$ cat src/rtl/channelizer_bin_select_if.sv
// AXI-stream style handshake bundle for the channelizer bin selector.
// master drives data/user/last/valid, slave drives ready.
interface channelizer_bin_select_if #(
  parameter int DATA_W = 32
) ();
  logic [DATA_W-1:0] tdata;
  logic [15:0]       tuser;
  logic              tlast;
  logic              tvalid;
  logic              tready;

  modport master (output tdata, tuser, tlast, tvalid, input tready);
  modport slave  (input tdata, tuser, tlast, tvalid, output tready);
endinterface

$ cat src/rtl/channelizer_bin_select.sv
// Keeps mask-selected bins of bin-interleaved frames, tags them with the bin index and re-packetises to SPP.
// Define CHAN_SEL_STATS_EN to build the saturating drop / sync-error counters (tied to 0 otherwise).
module channelizer_bin_select #(
  parameter int NUM_CHANNELS = 256,
  parameter int DATA_W       = 32,
  parameter int SR_BASE      = 160
) (
  input  logic                     ce_clk,
  input  logic                     ce_rst,
  input  logic                     set_stb,
  input  logic [7:0]               set_addr,
  input  logic [31:0]              set_data,
  channelizer_bin_select_if.slave  inBus,
  channelizer_bin_select_if.master outBus,
  output logic                     sync_err,
  output logic [31:0]              stat_dropped,
  output logic [15:0]              stat_sync_err
);
  localparam int NW      = NUM_CHANNELS / 32;
  localparam int BIN_W   = $clog2(NUM_CHANNELS);
  localparam int SR_SPP  = SR_BASE + NW;
  localparam int SR_CTRL = SR_BASE + NW + 1;
  localparam int EW      = DATA_W + 17;

  logic [NUM_CHANNELS-1:0] r_shadowMask;
  logic [NUM_CHANNELS-1:0] r_activeMask;
  logic                    r_enable;
  logic                    r_readyEn;
  logic [11:0]             r_sppPending;
  logic [11:0]             r_spp;
  logic [BIN_W-1:0]        r_binCnt;
  logic [11:0]             r_pktCnt;
  logic                    r_syncErr;
  logic [1:0]              r_count;
  logic [EW-1:0]           r_ent0;
  logic [EW-1:0]           r_ent1;

  int                      w_addrOff;
  logic [NUM_CHANNELS-1:0] w_shadowNext;
  logic                    w_sppWr;
  logic                    w_ctrlWr;
  logic                    w_resync;
  logic [11:0]             w_sppClamped;
  logic                    w_inFire;
  logic                    w_lastBin;
  logic                    w_wrap;
  logic                    w_syncEvt;
  logic                    w_keep;
  logic                    w_pop;
  logic [11:0]             w_sppEff;
  logic                    w_pktEnd;
  logic [15:0]             w_binTag;
  logic [EW-1:0]           w_newEntry;
  logic                    w_unused;

  assign w_addrOff    = int'(set_addr) - SR_BASE;
  assign w_sppWr      = set_stb && (int'(set_addr) == SR_SPP);
  assign w_ctrlWr     = set_stb && (int'(set_addr) == SR_CTRL);
  assign w_resync     = w_ctrlWr & set_data[1];
  assign w_sppClamped = (set_data[11:0] == 12'd0) ? 12'd1 : set_data[11:0];

  // Shadow value including this cycle's write, so a write coinciding with a wrap lands in the copy.
  always_comb begin
    w_shadowNext = r_shadowMask;
    for (int k = 0; k < NW; k++) begin
      if (set_stb && (w_addrOff == k)) begin
        w_shadowNext[32*k +: 32] = set_data;
      end
    end
  end

  assign w_inFire  = inBus.tvalid & inBus.tready;
  assign w_lastBin = (r_binCnt == BIN_W'(NUM_CHANNELS - 1));
  assign w_wrap    = w_inFire & (inBus.tlast | w_lastBin);
  assign w_syncEvt = w_inFire & (inBus.tlast ^ w_lastBin);
  assign w_keep    = w_inFire & r_enable & r_activeMask[r_binCnt] & ~w_resync;
  assign w_pop     = (r_count != 2'd0) & outBus.tready;

  // A pending SPP applies to the first sample of a new packet.
  assign w_sppEff   = (r_pktCnt == 12'd0) ? r_sppPending : r_spp;
  assign w_pktEnd   = ((r_pktCnt + 12'd1) == w_sppEff);
  assign w_binTag   = {{(16 - BIN_W){1'b0}}, r_binCnt};
  assign w_newEntry = {inBus.tdata, w_binTag, w_pktEnd};

  assign inBus.tready = r_readyEn & (r_count != 2'd2);
  assign outBus.tvalid = (r_count != 2'd0);
  assign {outBus.tdata, outBus.tuser, outBus.tlast} = r_ent0;
  assign sync_err = r_syncErr;
  assign w_unused = ^inBus.tuser;

  always_ff @(posedge ce_clk or posedge ce_rst) begin
    if (ce_rst) begin
      r_readyEn    <= 1'b0;
      r_shadowMask <= '0;
      r_activeMask <= '0;
      r_enable     <= 1'b0;
      r_sppPending <= 12'd64;
      r_spp        <= 12'd64;
      r_binCnt     <= '0;
      r_pktCnt     <= '0;
      r_syncErr    <= 1'b0;
    end else begin
      r_readyEn    <= 1'b1;
      r_shadowMask <= w_shadowNext;
      r_syncErr    <= w_syncEvt & ~w_resync;
      if (w_sppWr) begin
        r_sppPending <= w_sppClamped;
      end
      if (r_pktCnt == 12'd0) begin
        r_spp <= r_sppPending;
      end
      if (w_ctrlWr) begin
        r_enable <= set_data[0];
      end
      if (w_resync) begin
        r_binCnt     <= '0;
        r_pktCnt     <= '0;
        r_activeMask <= w_shadowNext;
      end else begin
        if (w_wrap) begin
          r_binCnt     <= '0;
          r_activeMask <= w_shadowNext;
        end else if (w_inFire) begin
          r_binCnt <= r_binCnt + BIN_W'(1);
        end
        if (w_keep) begin
          r_pktCnt <= w_pktEnd ? 12'd0 : (r_pktCnt + 12'd1);
        end
      end
    end
  end

  // Two-entry skid: r_ent0 is the presented head, r_ent1 catches one sample during a stall.
  always_ff @(posedge ce_clk or posedge ce_rst) begin
    if (ce_rst) begin
      r_count <= 2'd0;
      r_ent0  <= '0;
      r_ent1  <= '0;
    end else if (w_resync) begin
      r_count <= 2'd0;
    end else begin
      unique case ({w_keep, w_pop})
        2'b10: begin
          if (r_count == 2'd0) begin
            r_ent0 <= w_newEntry;
          end else begin
            r_ent1 <= w_newEntry;
          end
          r_count <= r_count + 2'd1;
        end
        2'b01: begin
          r_ent0  <= r_ent1;
          r_count <= r_count - 2'd1;
        end
        2'b11: begin
          if (r_count == 2'd1) begin
            r_ent0 <= w_newEntry;
          end else begin
            r_ent0 <= r_ent1;
            r_ent1 <= w_newEntry;
          end
        end
        default: ;
      endcase
    end
  end

`ifdef CHAN_SEL_STATS_EN
  logic [31:0] r_statDropped;
  logic [15:0] r_statSync;
  logic        w_drop;

  assign w_drop = w_inFire & ~w_keep;

  always_ff @(posedge ce_clk or posedge ce_rst) begin
    if (ce_rst) begin
      r_statDropped <= '0;
      r_statSync    <= '0;
    end else if (w_resync) begin
      r_statDropped <= '0;
      r_statSync    <= '0;
    end else begin
      if (w_drop && (r_statDropped != '1)) begin
        r_statDropped <= r_statDropped + 32'd1;
      end
      if (w_syncEvt && (r_statSync != '1)) begin
        r_statSync <= r_statSync + 16'd1;
      end
    end
  end

  assign stat_dropped  = r_statDropped;
  assign stat_sync_err = r_statSync;
`else
  assign stat_dropped  = '0;
  assign stat_sync_err = '0;
`endif

endmodule
$ cat src/flat_wrapper.sv
// flat-port wrapper written by rule: the top's interface ports become plain ports
module channelizer_bin_select_flat 
#(
  parameter int NUM_CHANNELS = 256,
  parameter int DATA_W       = 32,
  parameter int SR_BASE      = 160
)
  (ce_clk, ce_rst, set_stb, set_addr, set_data, sync_err, stat_dropped, stat_sync_err, inBus_tdata, inBus_tuser, inBus_tlast, inBus_tvalid, inBus_tready, outBus_tdata, outBus_tuser, outBus_tlast, outBus_tvalid, outBus_tready);
  channelizer_bin_select_if #(.DATA_W(DATA_W)) inBus_i ();
  channelizer_bin_select_if #(.DATA_W(DATA_W)) outBus_i ();
  input  logic ce_clk;
  input  logic ce_rst;
  input  logic set_stb;
  input  logic [7:0] set_addr;
  input  logic [31:0] set_data;
  output logic sync_err;
  output logic [31:0] stat_dropped;
  output logic [15:0] stat_sync_err;
  input wire logic [$bits(inBus_i.tdata)-1:0] inBus_tdata;
  input wire logic [$bits(inBus_i.tuser)-1:0] inBus_tuser;
  input wire logic [$bits(inBus_i.tlast)-1:0] inBus_tlast;
  input wire logic [$bits(inBus_i.tvalid)-1:0] inBus_tvalid;
  output wire logic [$bits(inBus_i.tready)-1:0] inBus_tready;
  output wire logic [$bits(outBus_i.tdata)-1:0] outBus_tdata;
  output wire logic [$bits(outBus_i.tuser)-1:0] outBus_tuser;
  output wire logic [$bits(outBus_i.tlast)-1:0] outBus_tlast;
  output wire logic [$bits(outBus_i.tvalid)-1:0] outBus_tvalid;
  input wire logic [$bits(outBus_i.tready)-1:0] outBus_tready;
  assign inBus_i.tdata = inBus_tdata;
  assign inBus_i.tuser = inBus_tuser;
  assign inBus_i.tlast = inBus_tlast;
  assign inBus_i.tvalid = inBus_tvalid;
  assign inBus_tready = inBus_i.tready;
  assign outBus_tdata = outBus_i.tdata;
  assign outBus_tuser = outBus_i.tuser;
  assign outBus_tlast = outBus_i.tlast;
  assign outBus_tvalid = outBus_i.tvalid;
  assign outBus_i.tready = outBus_tready;
  channelizer_bin_select #(.NUM_CHANNELS(NUM_CHANNELS), .DATA_W(DATA_W), .SR_BASE(SR_BASE)) u_core (.ce_clk(ce_clk), .ce_rst(ce_rst), .set_stb(set_stb), .set_addr(set_addr), .set_data(set_data), .inBus(inBus_i), .outBus(outBus_i), .sync_err(sync_err), .stat_dropped(stat_dropped), .stat_sync_err(stat_sync_err));
endmodule
$ cat config.mk
export PLATFORM = ihp-sg13g2
export DESIGN_NAME = channelizer_bin_select_flat
export DESIGN_NICKNAME = d
export VERILOG_FILES = /design/src/rtl/channelizer_bin_select_if.sv /design/src/rtl/channelizer_bin_select.sv /design/src/flat_wrapper.sv
export SDC_FILE = /design/constraint.sdc
export NUM_CORES = 1
export LEC_CHECK = 0
export ABC_AREA = 1
export BUFFER_PORTS_ARGS = -buffer_cell sg13g2_buf_2
export CORE_MARGIN = 22
export CORE_UTILIZATION = 60
export DETAILED_ROUTE_END_ITERATION = 12
export PLACE_DENSITY = 0.87
export SYNTH_ARGS = -nofsm -noshare
export SYNTH_HDL_FRONTEND = slang
export SYNTH_SLANG_ARGS = --single-unit
$ cat constraint.sdc
create_clock -name ce_clk -period 13.7 [get_ports ce_clk]
set_input_delay 1.37 -clock ce_clk [delete_from_list [all_inputs] [get_ports ce_clk]]
set_output_delay 1.37 -clock ce_clk [all_outputs]
set_load 0.03 [all_outputs]
$ cat ihp-sg13g2_excerpts/config.mk
# Some lines of ihp-sg13g2/config.mk
# A value set with ?= is a default, which the design's own settings replace.
export DONT_USE_CELLS += \
sg13g2_lgcp_1 \
sg13g2_sighold \
sg13g2_slgcp_1 \
sg13g2_dfrbp_2
export CORE_MARGIN ?= 17.5
export PLACE_DENSITY ?= 0.65
export MIN_ROUTING_LAYER    ?= Metal2
export MAX_ROUTING_LAYER    ?= Metal5
$ cat ihp-sg13g2_excerpts/tech.lef
# Some lines of ihp-sg13g2/lef/sg13g2_tech.lef
LAYER Metal2
  TYPE ROUTING ;
  DIRECTION VERTICAL ;
  PITCH 0.48 ;
  WIDTH 0.20 ;
END Metal2
LAYER Metal3
  TYPE ROUTING ;
  DIRECTION HORIZONTAL ;
  PITCH 0.42 ;
  WIDTH 0.20 ;
END Metal3
LAYER Metal4
  TYPE ROUTING ;
  DIRECTION VERTICAL ;
  PITCH 0.48 ;
  WIDTH 0.20 ;
END Metal4
LAYER Metal5
  TYPE ROUTING ;
  DIRECTION HORIZONTAL ;
  PITCH 0.42 ;
  WIDTH 0.20 ;
END Metal5
# Some lines of ihp-sg13g2/lef/sg13g2_stdcell.lef
SITE CoreSite
  CLASS CORE ;
  SIZE 0.48 BY 3.78 ;
END CoreSite
$ cat ihp-sg13g2_excerpts/setRC.tcl
# Some lines of ihp-sg13g2/setRC.tcl
# kohm/um and pF/um, for estimates until the routed wires are extracted.
set_layer_rc -layer Metal2 -resistance 2.53519E-03 -capacitance 1.69121E-04
set_layer_rc -layer Metal3 -resistance 1.54329E-03 -capacitance 1.82832E-04
set_layer_rc -layer Metal4 -resistance 6.31424E-04 -capacitance 1.66454E-04
set_layer_rc -layer Metal5 -resistance 6.84051E-04 -capacitance 8.57431E-05
set_wire_rc -signal -resistance 2.07259E-03 -capacitance 1.73072E-04
set_wire_rc -clock -resistance 2.48603E-03 -capacitance 1.44812E-04
$ cat ihp-sg13g2_excerpts/cells.lib
/* Parts of the Liberty data used for synthesis and timing (excerpt, values as in the source). It
   holds, for a selection of cell families, the type with the most instances after synthesis (run
   1). It also covers part of the worst setup path after layout (run 1). Delay tables are given for
   some arcs of that path. Further tables are examples, with their first few index points only.
   Everything else is left out. */
/* ihp-sg13g2/lib/sg13g2_stdcell_typ_1p20V_25C.lib */
library (sg13g2_stdcell_typ_1p20V_25C) {
  delay_model : table_lookup;
  capacitive_load_unit (1,pf);
  leakage_power_unit : "1pW";
  time_unit : "1ns";
  voltage_unit : "1V";
  input_threshold_pct_fall : 50;
  input_threshold_pct_rise : 50;
  nom_temperature : 25;
  nom_voltage : 1.2;
  output_threshold_pct_fall : 50;
  output_threshold_pct_rise : 50;
  slew_lower_threshold_pct_fall : 20;
  slew_lower_threshold_pct_rise : 20;
  slew_upper_threshold_pct_fall : 80;
  slew_upper_threshold_pct_rise : 80;
  operating_conditions (sg13g2_stdcell_typ_1p20V_25C) {
    process : 1;
    temperature : 25;
    voltage : 1.2;
  }
  lu_table_template (TIMING_DELAY_7x7ds1) {
    variable_1 : input_net_transition;
    variable_2 : total_output_net_capacitance;
  }
  power_lut_template (passive_POWER_7x1ds1) {
    variable_1 : input_transition_time;
  }
  cell (sg13g2_dfrbpq_1) {
    area : 48.9888;
    cell_leakage_power : 510.516;
    pin (Q) {
      direction : "output";
      function : "IQ";
    }
    pin (CLK) {
      direction : "input";
      capacitance : 0.00276968;
      internal_power () {
        rise_power (passive_POWER_7x1ds1) {
          index_1 ("0.0186, 0.0966");
          values ( \
            "0.0110468, 0.0106605" \
          );
        }
      }
    }
    pin (D) {
      direction : "input";
      capacitance : 0.00141962;
    }
    pin (RESET_B) {
      direction : "input";
      capacitance : 0.00508666;
    }
    ff (IQ,IQN) {
      clear : "RESET_B'";
      clocked_on : "CLK";
      next_state : "D";
    }
  }
  cell (sg13g2_inv_4) {
    area : 10.8864;
    pin (Y) {
      direction : "output";
      function : "!(A)";
      timing () {
        related_pin : "A";
        timing_sense : negative_unate;
        timing_type : combinational;
        cell_fall (TIMING_DELAY_7x7ds1) {
          index_1 ("0.0186, 0.0966, 0.174, 0.3294, 0.6408, 1.263, 2.5074");
          index_2 ("0.001, 0.0936, 0.156, 0.2592, 0.432, 0.72, 1.2");
          values ( \
            "0.0162646, 0.0721143, 0.106943, 0.164463, 0.260761, 0.421334, 0.688736", \
            "0.0319803, 0.117677, 0.155566, 0.214491, 0.310953, 0.471342, 0.73874", \
            "0.0399339, 0.151627, 0.196367, 0.260684, 0.359729, 0.520436, 0.787565", \
            "0.0498548, 0.202455, 0.260076, 0.338028, 0.4494, 0.616963, 0.884761", \
            "0.0632911, 0.277363, 0.355427, 0.458509, 0.59727, 0.791468, 1.07765", \
            "0.0809626, 0.381209, 0.492814, 0.63427, 0.822692, 1.06998, 1.41155", \
            "0.10351, 0.516585, 0.67809, 0.883321, 1.14304, 1.48649, 1.93155" \
          );
        }
      }
    }
    pin (A) {
      direction : "input";
      capacitance : 0.0112211;
    }
  }
  cell (sg13g2_nand2_1) {
    area : 7.2576;
    cell_leakage_power : 81.2456;
    pin (Y) {
      direction : "output";
      function : "!(A*B)";
    }
    pin (A) {
      direction : "input";
      capacitance : 0.00288593;
    }
    pin (B) {
      direction : "input";
      capacitance : 0.00297812;
    }
  }
  cell (sg13g2_nor3_1) {
    area : 9.072;
    pin (Y) {
      direction : "output";
      function : "!(A+B+C)";
      timing () {
        related_pin : "C";
        timing_sense : negative_unate;
        timing_type : combinational;
        cell_rise (TIMING_DELAY_7x7ds1) {
          index_1 ("0.0186, 0.0966, 0.174, 0.3294, 0.6408, 1.263, 2.5074");
          index_2 ("0.001, 0.0234, 0.039, 0.0648, 0.108, 0.18, 0.3");
          values ( \
            "0.05497, 0.255903, 0.392517, 0.618077, 0.995398, 1.62475, 2.67217", \
            "0.079928, 0.28532, 0.42247, 0.648649, 1.02742, 1.6559, 2.70405", \
            "0.0963977, 0.315647, 0.452484, 0.678887, 1.0568, 1.68655, 2.73439", \
            "0.11943, 0.375461, 0.516709, 0.74326, 1.12112, 1.75048, 2.79877", \
            "0.152682, 0.473243, 0.633798, 0.873176, 1.25466, 1.88333, 2.93113", \
            "0.200094, 0.611651, 0.809913, 1.09075, 1.50509, 2.14683, 3.19143", \
            "0.268871, 0.802406, 1.05985, 1.41127, 1.91209, 2.6306, 3.7215" \
          );
        }
      }
    }
    pin (A) {
      direction : "input";
      capacitance : 0.00301098;
    }
    pin (B) {
      direction : "input";
      capacitance : 0.00302226;
    }
    pin (C) {
      direction : "input";
      capacitance : 0.00289876;
    }
  }
  cell (sg13g2_o21ai_1) {
    area : 9.072;
    cell_leakage_power : 126.64;
    pin (Y) {
      direction : "output";
      function : "!((A1+A2)*B1)";
    }
    pin (A1) {
      direction : "input";
      capacitance : 0.00337155;
    }
    pin (A2) {
      direction : "input";
      capacitance : 0.0033406;
    }
    pin (B1) {
      direction : "input";
      capacitance : 0.00320963;
    }
  }
}
* Yosys cells after proc, flatten, opt, wreduce, memory -nomap -nowiden
Cells that the tools add are included.
** Word-level totals
- Bits in registers :: 659
- Latch bits :: 0
- RAM bits :: 0
- ROM bits :: 0
- Input bits :: 94
- Memories kept :: 0
** Cells by class
- $add $sub $neg :: 5
- $mul :: 0
- Divide/modulo/power cells :: 0
- Magnitude comparators :: 1
- Eq/ne operators :: 19
- Shift operators :: 0
- Mux-type cells :: 28
- Bitwise logic cells :: 13
- Reductions and logical operators :: 23
** Operator list (count)
- $mux W256 :: 2
- $mux W32 :: 8
- $mux W49 :: 4
- $pmux W49 S3 :: 1
- $eq A32 B4 Y1 const B :: 4
- $pmux W49 S2 :: 1
- $eq A32 B3 Y1 const B :: 2
- $mux W12 :: 5
- $eq A32 B2 Y1 const B :: 1
- $logic_not A32 Y1 :: 1
- $eq A8 B8 Y1 const B :: 3
- $logic_not A12 Y1 :: 2
- $mux W8 :: 3
- $add A12 B1 Y12 const B :: 1
- $eq A12 B12 Y1 :: 1
- $and A1 B1 Y1 :: 10
- $logic_and A1 B1 Y1 :: 10
- $lt A8 B9 Y1 const B :: 1
- $reduce_bool A3 Y1 :: 3
- $sub A8 B8 Y9 const B :: 1
- $add A8 B1 Y8 const B :: 1
- $bmux W1 S8 :: 1
- $reduce_bool A2 Y1 :: 4
- $ne A2 B2 Y1 const B :: 3
- 14 further kinds :: 16

* Longest topological paths before layout
Gate-level depths: netlist (run 1).
- Depth after elaboration :: 9
- Gate-level depth with buffers :: 25

* Worst setup path before layout (run 1)
No wires, ideal clock.
- Path kind :: input port to flip-flop
- Start :: input port set_addr[6]
- End :: register u_core.r_ent0[0]
- Arrival :: 2.645 ns
- Path slack :: 10.938 ns
- Stages :: 17
- Path buffers :: 4
- Cell sequence :: nor2_1 nand4_1 buf_1 nor3_1 nand2_1 nor2_2 inv_4 and3_1 nor2b_1 buf_4 nand3_1 a21oi_2 buf_8 inv_8 buf_8 nand2_1 nand2_1
** On the way
- Cells in the longest elaborated chain, start to end :: 8
- Elaborated cells on any way between the ends :: 12
- Classes of those cells :: eq/ne: 5; mux: 1; bitwise: 3; reduce/logical: 3
** Ends and longest elaborated chain
- start: declaration :: RTL line flat_wrapper.sv:14 : input logic [7:0] set_addr;
- $eq A8 B8 Y1 * :: RTL line channelizer_bin_select.sv:58 : assign w_ctrlWr = set_stb && (int'(set_addr) == SR_CTRL);
- $logic_and A1 B1 Y1 * :: RTL line channelizer_bin_select.sv:58
- $and A1 B1 Y1 * :: RTL line channelizer_bin_select.sv:59 : assign w_resync = w_ctrlWr & set_data[1];
- $not A1 Y1 (no line) *
- $and A1 B1 Y1 :: RTL line channelizer_bin_select.sv:76 : assign w_keep = w_inFire & r_enable & r_activeMask[r_binCnt] & ~w_resync;
- $eq A2 B2 Y1 or $eq A2 B1 Y1 (tied branches) :: RTL line channelizer_bin_select.sv:142 : unique case ({w_keep, w_pop})
- $ne A2 B1 Y1 (no line) or $reduce_bool A3 Y1 (tied branches)
- $reduce_and A3 Y1 (no line)
- end signal: assignment :: RTL line channelizer_bin_select.sv:145 : r_ent0 <= w_newEntry;
- end signal: assignment :: RTL line channelizer_bin_select.sv:152 : r_ent0 <= r_ent1;
- end signal: assignment :: RTL line channelizer_bin_select.sv:157 : r_ent0 <= w_newEntry;
- end: declaration :: RTL line channelizer_bin_select.sv:35 : logic [EW-1:0] r_ent0;
Mark *: on every way between the ends. The rest lies on a longest branch, timed or not.
A chain may end at the register's enable or synchronous reset.

* Final worst setup path (run 1)
- Start :: input port set_addr[6]
- End :: register u_core.r_activeMask[236]
** On the way
- Cells in the longest elaborated chain, start to end :: 6
- Elaborated cells on any way between the ends :: 10
- Classes of those cells :: add/sub: 1; eq/ne: 2; mux: 3; bitwise: 1; reduce/logical: 3
** Ends and longest elaborated chain
- $sub A8 B8 Y9 :: RTL line channelizer_bin_select.sv:56 : assign w_addrOff = int'(set_addr) - SR_BASE;
- $eq A32 B4 Y1 :: RTL line channelizer_bin_select.sv:66 : if (set_stb && (w_addrOff == k)) begin
- $logic_and A1 B1 Y1 :: RTL line channelizer_bin_select.sv:66
- $mux W32 :: RTL line channelizer_bin_select.sv:66
- $mux W256 :: RTL line channelizer_bin_select.sv:120 : if (w_wrap) begin
- $mux W256 :: RTL line channelizer_bin_select.sv:115 : if (w_resync) begin
- end signal: assignment :: RTL line channelizer_bin_select.sv:118 : r_activeMask <= w_shadowNext;
- end signal: assignment :: RTL line channelizer_bin_select.sv:122 : r_activeMask <= w_shadowNext;
- end: declaration :: RTL line channelizer_bin_select.sv:26 : logic [NUM_CHANNELS-1:0] r_activeMask;
Parallel ways exist; a longest one is shown, timed or not. The select of a mux whose other input is x is not followed.

* Cells and area after synthesis (run 1), for the excerpt's cell types
** Cells by type
- nand2_1 :: count 921, area of all instances 6684.2 µm²
- dfrbpq_1 :: count 643, area of all instances 31499.8 µm²
- o21ai_1 :: count 492, area of all instances 4463.4 µm²
- nor3_1 :: count 22, area of all instances 199.6 µm²
- inv_4 :: count 2, area of all instances 21.8 µm²
- other types (28) :: count 1207, area of all instances 11526.7 µm²
- total :: count 3287, area of all instances 54395.5 µm²

* Cell delays on the worst setup path of the routed design (run 1)
Extracted parasitics: loads include the wires, and delays are computed at the effective capacitance, not at the whole load.
** Start of the path
- Path kind :: input port to flip-flop
- Arrival at the input port :: 1.3700 ns
** Arcs
- buf_2 :: timing arc A to X, edge in and out fall to fall, wire delay to the input 0.0000 ns, slew at the input 0.0001 ns, load 0.0038 pF, arc delay 0.0561 ns
- nor2_1 :: timing arc A to Y, edge in and out fall to rise, wire delay to the input 0.0000 ns, slew at the input 0.0189 ns, load 0.0036 pF, arc delay 0.0576 ns
- nand4_1 :: timing arc A to Y, edge in and out rise to fall, wire delay to the input 0.0000 ns, slew at the input 0.0473 ns, load 0.0165 pF, arc delay 0.1927 ns
- nor3_1 :: timing arc C to Y, edge in and out fall to rise, wire delay to the input 0.0002 ns, slew at the input 0.2093 ns, load 0.0145 pF, arc delay 0.2391 ns
- nand2_1 :: timing arc A to Y, edge in and out rise to fall, wire delay to the input 0.0001 ns, slew at the input 0.2308 ns, load 0.0572 pF, arc delay 0.3708 ns
- nor2_2 :: timing arc B to Y, edge in and out fall to rise, wire delay to the input 0.0048 ns, slew at the input 0.3458 ns, load 0.0411 pF, arc delay 0.2776 ns
- inv_4 :: timing arc A to Y, edge in and out rise to fall, wire delay to the input 0.0006 ns, slew at the input 0.2319 ns, load 0.0338 pF, arc delay 0.0884 ns
- nand2_1 :: timing arc B to Y, edge in and out fall to rise, wire delay to the input 0.0001 ns, slew at the input 0.0659 ns, load 0.0447 pF, arc delay 0.1758 ns
- buf_1 :: timing arc A to X, edge in and out rise to rise, wire delay to the input 0.0001 ns, slew at the input 0.1909 ns, load 0.0597 pF, arc delay 0.2749 ns
- buf_1 :: timing arc A to X, edge in and out rise to rise, wire delay to the input 0.0011 ns, slew at the input 0.2475 ns, load 0.0490 pF, arc delay 0.2564 ns
- buf_1 :: timing arc A to X, edge in and out rise to rise, wire delay to the input 0.0010 ns, slew at the input 0.2046 ns, load 0.0328 pF, arc delay 0.2031 ns
- buf_1 :: timing arc A to X, edge in and out rise to rise, wire delay to the input 0.0005 ns, slew at the input 0.1400 ns, load 0.0459 pF, arc delay 0.2234 ns
- buf_1 :: timing arc A to X, edge in and out rise to rise, wire delay to the input 0.0012 ns, slew at the input 0.1919 ns, load 0.0352 pF, arc delay 0.2070 ns
- buf_1 :: timing arc A to X, edge in and out rise to rise, wire delay to the input 0.0002 ns, slew at the input 0.1493 ns, load 0.0414 pF, arc delay 0.2140 ns
- buf_1 :: timing arc A to X, edge in and out rise to rise, wire delay to the input 0.0005 ns, slew at the input 0.1741 ns, load 0.0486 pF, arc delay 0.2409 ns
- mux2_1 :: timing arc S to X, edge in and out rise to fall, wire delay to the input 0.0003 ns, slew at the input 0.2031 ns, load 0.0057 pF, arc delay 0.2128 ns
** At the end point
- Arrival :: 4.6716 ns
- Data required time :: 13.9266 ns
- Path slack :: 9.2550 ns

==> results.py, run 1 <==
metrics = {
    "timing": {
        "max-slew-margin-rel": 0.7214,
        "finalSetupViolations": 0,
        "finalSetupTns_ns": 0,
        "clock-skew-final_ns": 0.02770,
        "period_minus_slack_ns": 4.445,
        "slew_violations": 0,
        "tightest_slew_ns": 0.6985,
        "drv_fanout": 1,
        "rsz0062_at_grt": "no",
        "post-route-period-util": 0.3245,
        "finalHoldViolCount": 0,
        "fmax_mhz": 225.0,
    },
    "place": {
        "hpwl_mm": 80.15,
        "finalWeightedCongestion": 0.4803,
        "place_inst": 3580,
        "portBuffers": 121,
    },
    "logic_synthesis": {
        "synth_top_area_cell": "dfrbpq_1",
        "avgSynthCellArea_um2": 16.55,
        "yosys_warnings": 1,
        "ys_types": 33,
        "synth_area_um2": 54400,
        "yosys-top-cells-area": "dfrbpq_1, nand2_1, o21ai_1, mux2_1, nand3_1",
        "synth_seq_area_share": 0.5791,
        "synth_top_area_share": 0.5791,
        "netlist_instances": 3287,
        "ys_ff_latch": 643,
    },
    "drt": {
        "ant_nets": 0,
        "routed_via_density": 6.773,
        "drt_iter0_drc": 1899,
        "remaining_drc_errors": 0,
        "totalWireLength_mm": 115.0,
        "wire_per_inst_um": 31.14,
        "dr.pass1.iters": 5,
        "vias": 25020,
    },
    "floorplan": {
        "die_area_um2": 119100,
        "taps": 0,
        "initial_utilization": 0.6053,
        "die_y_um": 345.1,
        "rows": 79,
        "die_w_um": 345.1,
        "io_pins": 194,
        "core_area_um2": 89870,
    },
    "pwr": {
        "seq_power_share": 0.520,
        "ir_worst_vdd_mv": 2.224,
        "pwr-share-clk": 0.322,
        "p_per_area_nw_per_um2": 90.98,
        "total_power_mw": 5.552,
        "p_switching_mw": 1.250,
        "intPower_mw": 4.301,
        "combPwrFrac": 0.158,
        "p_sw_frac": 0.2250,
        "power.leakage_nw": 2263,
    },
    "cells_and_area": {
        "area_growth_pct": 12.20,
        "final_nets": 3774,
        "seq_area_um2": 31500,
        "fill_cells": 3804,
        "drive_gt1_frac": 0.06876,
        "diodes": 0,
        "finalNonFillerCells": 3694,
        "multi_input_area_um2": 18470,
    },
    "run_status": {
        "status": "finished with violations",
        "violations": "fanout limit",
    },
    "worst_setup_path": {
        "cp_max_fo": 8,
        "arrival_ns": 4.67,
        "critPathLaunchType": "input pin",
        "critPathRequiredTime_ns": 13.93,
        "end_kind": "flop",
        "path_class": "in -> reg",
        "r2r_slack_ns": 9.76,
    },
    "clock_tree": {
        "cts_setup_buffers": 0,
        "cts_buffers": 98,
        "clock_latency_ns": 0.35,
        "path_clk_slew_ns": 0.03,
        "cts_max_level": 4,
        "root_buffer": "buf_16",
        "numClockSinks": 643,
        "cts_tree": "built",
        "cts_hold_buf": 0,
        "cts_buffer_depth": 3,
        "cts_resized": 0,
    },
    "hold_path": {
        "hold_class": "reg -> reg",
    },
    "global_routing": {
        "antenna_found_initial": 0,
        "overflow": 0,
        "grt_usage": 0.1242,
        "first_global_vias": 23820,
        "grt_max_degree": 17,
        "grt_pass1_wl_mm": 174.7,
    },
    "job": {
        "drv_cap": 0,
    },
}
-- cell usage after synthesis --
library cell and instances:
nand2_1 921, dfrbpq_1 643, o21ai_1 492, inv_1 243, nand3_1 217, buf_1 159
nor2_1 120, mux2_1 119, a21oi_1 90, buf_2 65, nand4_1 46, buf_4 39
buf_8 27, nor2b_1 22, nor3_1 22, xnor2_1 14, nand2b_1 9, nor2_2 6
a22oi_1 5, inv_2 5, nand3b_1 5, a21oi_2 2, and2_1 2, inv_4 2
inv_8 2, nor4_1 2, xor2_1 2, and3_1 1, buf_16 1, mux2_2 1
nand2_2 1, tiehi 1, tielo 1
-- cell type report --
| cell class | count | area share |
|---|---|---|
| sequential | 643 | 0.5161 |
| tie | 57 | 0.006778 |
| clock buffer | 114 | 0.08473 |
| timing repair buffer | 529 | 0.06650 |
| inverter | 252 | 0.02322 |
| multi-input combinational | 2099 | 0.3027 |
-- path summary, 6_finish.rpt --
kind / start / to / depth (start not counted)
min reg2reg: u_core.r_ent0[36] / u_core.r_ent0[36] / 2
max in group asynchronous: ce_rst / u_core.r_shadowMask[244] / 8
min in group asynchronous: ce_rst / u_core.r_shadowMask[227] / 2
max: set_addr[6] / u_core.r_activeMask[236] / 16
max reg2reg: u_core.r_binCnt[2] / u_core.r_ent1[30] / 25
min: u_core.r_ent0[36] / u_core.r_ent0[36] / 2
-- registers in the layout, summed over array words and instances (netlist names) --
register / count
u_core.r_sppPending: 12
u_core.sync_err: 1
u_core.r_enable: 1
u_core.r_readyEn: 1
u_core.r_shadowMask: 256
u_core.r_count: 2
u_core.r_ent0: 41
u_core.r_ent1: 41
u_core.r_activeMask: 256
u_core.r_binCnt: 8
u_core.r_pktCnt: 12
u_core.r_spp: 12
-- metal layers --
layer   global-route usage  vias up  wire [um]
Metal1                   -    11880          -
Metal2              0.3216    11790      58940
Metal3              0.1811     1337      46660
Metal4            0.009405       16       9186
Metal5           0.0003173        -        244
-- power by group through the flow --
| stage | registers (mW) | logic [mW] | clock network, mW |
|---|---|---|---|
| CTS | 2.89 | 0.862 | 1.78 |
| floorplan | 3.02 | 0.592 | 0 |
| detailed placement | 2.90 | 0.837 | 0 |
| global placement | 2.90 | 0.814 | 0 |
| finish | 2.89 | 0.878 | 1.79 |
| global route | 2.90 | 0.958 | 1.84 |
-- metrics by stage --
| step | cell area (um^2) | setup slack [ns] | utilization | hold WS (ns) |
|---|---|---|---|---|
| detailed placement | 55860 | 9.120 | 0.6216 | 0.2807 |
| finish | 61030 | 9.255 | 0.6791 | 0.2888 |
| global placement | 55860 | 9.192 | 0.6216 | 0.2763 |
| global route | 61030 | 9.044 | 0.6791 | 0.3042 |
| CTS | 61030 | 9.404 | 0.6791 | 0.2883 |
| floorplan | 54790 | 1.339 | - | 0.2653 |
-- cell families after synthesis --
group	synth area share
and+or+nand+nor	0.1967
DFF	0.5791
AOI/OAI and AO/OA	0.09860
buffers and inverters	0.08105
muxes	0.04006
xor gates and xnor gates	0.004270
other	0.0002668
-- layout by cell type, fill, tap and decap left out, drive strengths merged --
cell type and count:
dfrbpq 643, nand2b 9, nor2b 22, tielo 56
buf 643, nand3 217, and3 1, a21oi 92
xnor2 14, nor4 2, nand2 922, nand3b 5
xor2 2, nor3 22, tiehi 1, mux2 120
nor2 126, o21ai 492, nand4 46, a22oi 5
and2 2, inv 252
-- worst max-delay path: stages --
cell and delay, ns:
buf_2 0.06, nor2_1 0.06, nand4_1 0.19, nor3_1 0.24
nand2_1 0.37, nor2_2 0.28, inv_4 0.09, nand2_1 0.18
buf_1 0.27, buf_1 0.26, buf_1 0.20, buf_1 0.22
buf_1 0.21, buf_1 0.21, buf_1 0.24, mux2_1 0.21
No activity file was read; power rests on OpenSTA's default activity.
==> run 2, diff against run 1 <==
--- a/config.mk
+++ b/config.mk
@@ -5,12 +5,12 @@
 export SDC_FILE = /design/constraint.sdc
 export NUM_CORES = 1
 export LEC_CHECK = 0
-export ABC_AREA = 1
+export ABC_AREA = 0
 export BUFFER_PORTS_ARGS = -buffer_cell sg13g2_buf_2
 export CORE_MARGIN = 22
-export CORE_UTILIZATION = 60
+export CORE_UTILIZATION = 54
 export DETAILED_ROUTE_END_ITERATION = 12
-export PLACE_DENSITY = 0.87
+export PLACE_DENSITY = 0.83
 export SYNTH_ARGS = -nofsm -noshare
 export SYNTH_HDL_FRONTEND = slang
 export SYNTH_SLANG_ARGS = --single-unit
==> constraint.sdc (replaced) <==
create_clock -name ce_clk -period 3.9 [get_ports ce_clk]
set_input_delay 0.39 -clock ce_clk [delete_from_list [all_inputs] [get_ports ce_clk]]
set_output_delay 0.39 -clock ce_clk [all_outputs]
set_load 0.03 [all_outputs]
==> results.py, run 2 <==
metrics = {
    "run_status": {
        "status": "finished with violations",
        "violations": "fanout limit",
    },
    "logic_synthesis": {
        "synth_top_area_share": 0.6047,
        "avgSynthCellArea_um2": 26.15,
        "synth_seq_area_share": 0.6047,
        "ys_types": 42,
        "synth_area_um2": 52090,
        "synthTopCellsByCount": "mux2_1, dfrbpq_1, buf_1",
        "ys_ff_latch": 643,
        "synth.most_common_cell": "mux2_1",
        "yosys-top-cells-area": "dfrbpq_1, mux2_1, mux4_1, buf_1, buf_8",
        "netlist_instances": 1992,
        "yosys_warnings": 1,
        "ys.flop_type": "dfrbpq_1",
        "synth_top_area_cell": "dfrbpq_1",
    },
    "clock_tree": {
        "cts_tree": "built",
        "cts_setup_buffers": 0,
        "numClockSinks": 643,
        "cts_resized": 0,
        "cts_max_level": 4,
        "cts_hold_buf": 0,
        "root_buffer": "buf_16",
        "path_clk_slew_ns": 0.02,
        "cts_buffers": 98,
        "clock_latency_ns": 0.35,
        "cts_buffer_depth": 3,
    },
    "drt": {
        "wire_per_inst_um": 39.78,
        "dr.pass1.iters": 4,
        "ant_nets": 0,
        "totalWireLength_mm": 92.30,
        "routed_via_density": 7.094,
        "drt_iter0_drc": 802,
        "vias": 16460,
        "remaining_drc_errors": 0,
    },
    "floorplan": {
        "core_area_um2": 94940,
        "taps": 0,
        "die_area_um2": 125700,
        "rows": 81,
        "die_y_um": 354.6,
        "die_w_um": 354.6,
        "io_pins": 194,
        "initial_utilization": 0.5487,
    },
    "worst_setup_path": {
        "critPathRequiredTime_ns": 4.12,
        "cp_max_fo": 8,
        "arrival_ns": 3.40,
        "end_kind": "flop",
        "critPathLaunchType": "flop",
        "path_class": "reg -> reg",
    },
    "pwr": {
        "pwr-share-clk": 0.352,
        "ir_worst_vdd_mv": 5.356,
        "power.leakage_nw": 2795,
        "combPwrFrac": 0.094,
        "total_power_mw": 17.70,
        "intPower_mw": 14.69,
        "seq_power_share": 0.555,
        "p_switching_mw": 3.005,
        "p_per_area_nw_per_um2": 304.7,
        "p_sw_frac": 0.1698,
    },
    "timing": {
        "slew_violations": 0,
        "tightest_slew_ns": 1.132,
        "layout_setup_ws_ns": 0.7216,
        "max-slew-margin-rel": 0.5484,
        "rsz0062_at_grt": "no",
        "whs_ns": 0.2124,
        "period_minus_slack_ns": 3.178,
        "post-route-period-util": 0.8150,
        "fmax_mhz": 314.6,
        "clock-skew-final_ns": 0.01728,
        "finalHoldViolCount": 0,
        "drv_fanout": 1,
        "finalSetupTns_ns": 0,
        "finalSetupViolations": 0,
    },
    "cells_and_area": {
        "multi_input_area_um2": 17700,
        "drive_gt1_frac": 0.1164,
        "final_common_cell": "mux2_1",
        "fill_cells": 4114,
        "area_growth_pct": 11.51,
        "final_core_util": 0.6118,
        "final_nets": 2400,
        "final_cell_mix": "mux2_1, dfrbpq_1, buf_1, buf_2, buf_16",
        "seq_area_um2": 31500,
        "reg.largest.list": "u_core.r_activeMask x256, u_core.r_shadowMask x256",
        "diodes": 0,
    },
    "global_routing": {
        "grt_pass1_wl_mm": 139.6,
        "grtUsagemetal4": 0.002176,
        "top_usage_layer": "Metal2",
        "use_metal2": 0.2251,
        "grt_use_metal3": 0.1570,
        "grt_max_degree": 17,
        "first_global_vias": 17930,
        "overflow": 0,
        "antenna_found_initial": 0,
        "grt_usage": 0.09440,
    },
    "job": {
        "drv_cap": 0,
    },
    "place": {
        "hpwl_mm": 67.21,
        "finalWeightedCongestion": 0.5766,
        "dp_slack_ns": 0.7339,
        "portBuffers": 121,
    },
    "hold_path": {
        "hold_class": "in -> reg",
    },
}
## run 2: path summary, 6_finish.rpt
| path | endpoint | depth (start not counted) | from | slack, ns |
|---|---|---|---|---|
| worst max-delay path | u_core.r_ent1[28] | 12 | u_core.r_binCnt[2] | 0.72 |
| max in group asynchronous | u_core.r_ent0[37] | 7 | ce_rst | 2.38 |
| worst min-delay path | u_core.r_sppPending[6] | 2 | set_data[6] | 0.21 |
| worst min register to register | u_core.r_ent1[4] | 2 | u_core.r_ent1[4] | 0.29 |
| worst max register to register | u_core.r_ent1[28] | 12 | u_core.r_binCnt[2] | 0.72 |
| min in group asynchronous | u_core.r_activeMask[12] | 3 | ce_rst | 0.48 |
## run 2: layer usage
layer / wire length, um / part of all wire
Metal5: 50 / 0.00054
Metal4: 2159 / 0.023
Metal3: 42800 / 0.46
Metal2: 47290 / 0.51
## run 2: worst max-delay path, stage by stage, from the launching register on
cell and delay (ns):
dfrbpq_1 0.25, buf_1 0.25, buf_1 0.34, mux4_1 0.33
mux2_1 0.19, nor3_1 0.13, a221oi_1 0.06, o21ai_1 0.26
a221oi_1 0.20, o21ai_1 0.27, buf_1 0.29, buf_1 0.27
mux2_1 0.22
## run 2: metrics by stage
stage / std cells / area (um^2)
4_1_cts: 2320 / 58080
3_3_place_gp: 2206 / 52910
2_1_floorplan: 2047 / 52490
5_1_grt: 2320 / 58080
6_report: 2320 / 58080
3_5_place_dp: 2206 / 52910
## run 2: cell type report
class	instances	share of cell area
tie cells	57	0.007122
multi-input cells	1086	0.3048
flip-flops and latches	643	0.5423
inverters	23	0.002562
clock buffers	114	0.08903
repair buffers	397	0.05420
## run 2: power groups by stage
stage	Sequential [mW]	Combinational, mW	Clock, mW
floorplan	10.0	1.19	0
global placement	9.87	1.61	0
detailed placement	9.88	1.64	0
CTS	9.82	1.65	6.25
global route	9.85	1.76	6.48
finish	9.81	1.66	6.23
## run 2: cells by family after synthesis
family,count (synthesis),share of synthesized area
XOR/XNOR,22,0.006131
flip-flops,643,0.6047
AND/OR/NAND/NOR,250,0.04375
AO/OA/AOI/OAI,74,0.01417
other,2,0.0002787
multiplexers,740,0.2758
buffers and inverters,261,0.05517
==> run 3, diff against run 2 <==
==> constraint.sdc (replaced) <==
create_clock -name ce_clk -period 2.9 [get_ports ce_clk]
set_input_delay 0.29 -clock ce_clk [delete_from_list [all_inputs] [get_ports ce_clk]]
set_output_delay 0.29 -clock ce_clk [all_outputs]
set_load 0.03 [all_outputs]
==> results.py, run 3 (synthesized netlist as in run 2, its figures left out) <==
metrics = {
    "cells_and_area": {
        "final_nets": 2422,
        "reg.largest.list": "u_core.r_activeMask x256, u_core.r_shadowMask x256",
        "diodes": 0,
        "stdcell_area_um2": 58450,
        "final_common_cell": "mux2_1",
        "final_cell_mix": "mux2_1, dfrbpq_1, buf_1, buf_2, buf_16",
        "finalNonFillerCells": 2342,
        "drive_gt1_frac": 0.1281,
        "area_growth_pct": 12.20,
    },
    "pwr": {
        "p_sw_frac": 0.1701,
        "intPower_mw": 19.79,
        "p_per_area_nw_per_um2": 408.2,
        "seq_power_share": 0.553,
        "ir_worst_vdd_mv": 9.043,
        "total_power_mw": 23.85,
        "p_switching_mw": 4.058,
        "power.leakage_nw": 2790,
        "pwr-share-clk": 0.351,
        "combPwrFrac": 0.096,
    },
    "global_routing": {
        "overflow": 0,
        "first_global_vias": 18270,
        "grt_pass1_wl_mm": 142.2,
        "antenna_found_initial": 0,
        "grt_max_degree": 17,
        "grt_usage": 0.09585,
    },
    "timing": {
        "rsz0062_at_grt": "no",
        "fmax_mhz": 373.3,
        "finalHoldViolCount": 0,
        "clock-skew-final_ns": 0.009734,
        "drv_fanout": 1,
        "period_minus_slack_ns": 2.679,
        "tightest_slew_ns": 0.5888,
        "whs_ns": 0.1231,
        "finalSetupTns_ns": 0,
        "post-route-period-util": 0.9237,
        "max-slew-margin-rel": 0.7652,
        "slew_violations": 0,
        "finalSetupViolations": 0,
    },
    "drt": {
        "remaining_drc_errors": 0,
        "dr.pass1.iters": 5,
        "routed-wl-metal3_mm": 43.66,
        "wire_per_inst_um": 40.07,
        "ant_nets": 0,
        "top_layer": "Metal4",
        "vias": 16710,
        "drt_iter0_drc": 757,
        "totalWireLength_mm": 93.85,
        "routed_via_density": 7.135,
        "metal4_length_mm": 2.250,
        "drt-metal2-wl_mm": 47.93,
    },
    "worst_setup_path": {
        "r2r_start": "u_core.r_binCnt[2]",
        "critPathRequiredTime_ns": 3.11,
        "crit_path_start": "u_core.r_binCnt[2]",
        "path_class": "reg -> reg",
        "cp_max_fo": 8,
        "cp_cell_sequence": "buf_2 -> buf_2 -> mux4_1 -> mux2_1 -> nor3_1 -> a221oi_1 -> o21ai_1 -> a21oi_1 -> a21oi_1 -> buf_8 -> buf_1 -> mux2_1 -> mux2_1",
        "crit_cells": 13,
        "crit_path_top_delay_cell": "dfrbpq_1",
        "cpMostUsedCell": "mux2_1",
        "path_delay_family": "multiplexers",
        "end_kind": "flop",
        "arrival_ns": 2.89,
        "crit_path_max_incr_delay_ns": 0.34,
        "worstRegToRegCells": 13,
        "path_buf_inv": 4,
        "critPathLaunchType": "flop",
    },
    "place": {
        "place_inst": 2226,
        "post_dp_cell_area_um2": 53260,
        "finalWeightedCongestion": 0.5713,
        "portBuffers": 121,
        "hpwl_mm": 68.13,
    },
    "floorplan": {
        "die_y_um": 354.6,
        "io_pins": 194,
        "core_area_um2": 94940,
        "rows": 81,
        "die_w_um": 354.6,
        "die_area_um2": 125700,
        "taps": 0,
        "initial_utilization": 0.5487,
    },
    "clock_tree": {
        "cts_tree": "built",
        "clock_latency_ns": 0.33,
        "cts_max_level": 4,
        "numClockSinks": 643,
        "cts_resized": 0,
        "cts_buffers": 98,
        "cts_buffer_depth": 3,
        "cts_setup_buffers": 0,
        "cts_hold_buf": 0,
        "path_clk_slew_ns": 0.03,
        "root_buffer": "buf_16",
    },
    "run_status": {
        "violations": "fanout limit",
        "status": "finished with violations",
    },
    "job": {
        "drv_cap": 0,
    },
    "hold_path": {
        "hold_class": "in -> reg",
        "min_path_cells": 2,
        "hold_start": "set_data[6]",
    },
}
==> run 3: final cells by class <==
cell class              count  area, um^2
tie cells                  57       413.7
fillers                  4042       36490
inverters                  23       156.0
flip-flops and latches    643       31500
repair buffers            419        3504
clock buffers             114        5171
multi-input cells        1086       17700
==> run 3: worst register-to-register path, stage delays in order, from the launching register on <==
cell	delay [ns]
dfrbpq_1	0.34
buf_2	0.20
buf_2	0.15
mux4_1	0.31
mux2_1	0.14
nor3_1	0.12
a221oi_1	0.07
o21ai_1	0.28
a21oi_1	0.14
a21oi_1	0.13
buf_8	0.11
buf_1	0.22
mux2_1	0.23
mux2_1	0.11
==> run 3: path summary, 6_finish.rpt <==
path                                            end  slack [ns]
setup / recovery                   u_core.r_ent0[2]        0.22
hold / removal               u_core.r_sppPending[6]        0.12
setup reg to reg                   u_core.r_ent0[2]        0.22
hold reg to reg                    u_core.r_ent1[6]        0.29
max in group asynchronous  u_core.r_activeMask[181]        1.77
min in group asynchronous   u_core.r_shadowMask[77]        0.20
==> run 3: routing by layer <==
metal | vias up | track usage
Metal1 | 8214 | -
Metal2 | 8186 | 0.2282
Metal3 | 311 | 0.1592
Metal4 | 0 | 0.002879
Metal5 | - | 0
==> run 3: power groups by stage <==
| stage | Combinational (mW) | Sequential [mW] | Clock, mW |
|---|---|---|---|
| after floorplan | 1.60 | 13.4 | 0 |
| after global placement | 2.21 | 13.3 | 0 |
| after detailed placement | 2.26 | 13.3 | 0 |
| after CTS | 2.28 | 13.2 | 8.40 |
| after global routing | 2.43 | 13.2 | 8.70 |
| final | 2.29 | 13.2 | 8.37 |
==> run 3: metrics by stage <==
stage	util	setup WS, ns
2_1_floorplan	-	1.002
3_3_place_gp	0.5610	0.2196
3_5_place_dp	0.5610	0.1937
4_1_cts	0.6154	0.1913
5_1_grt	0.6156	0.09210
6_report	0.6156	0.2212
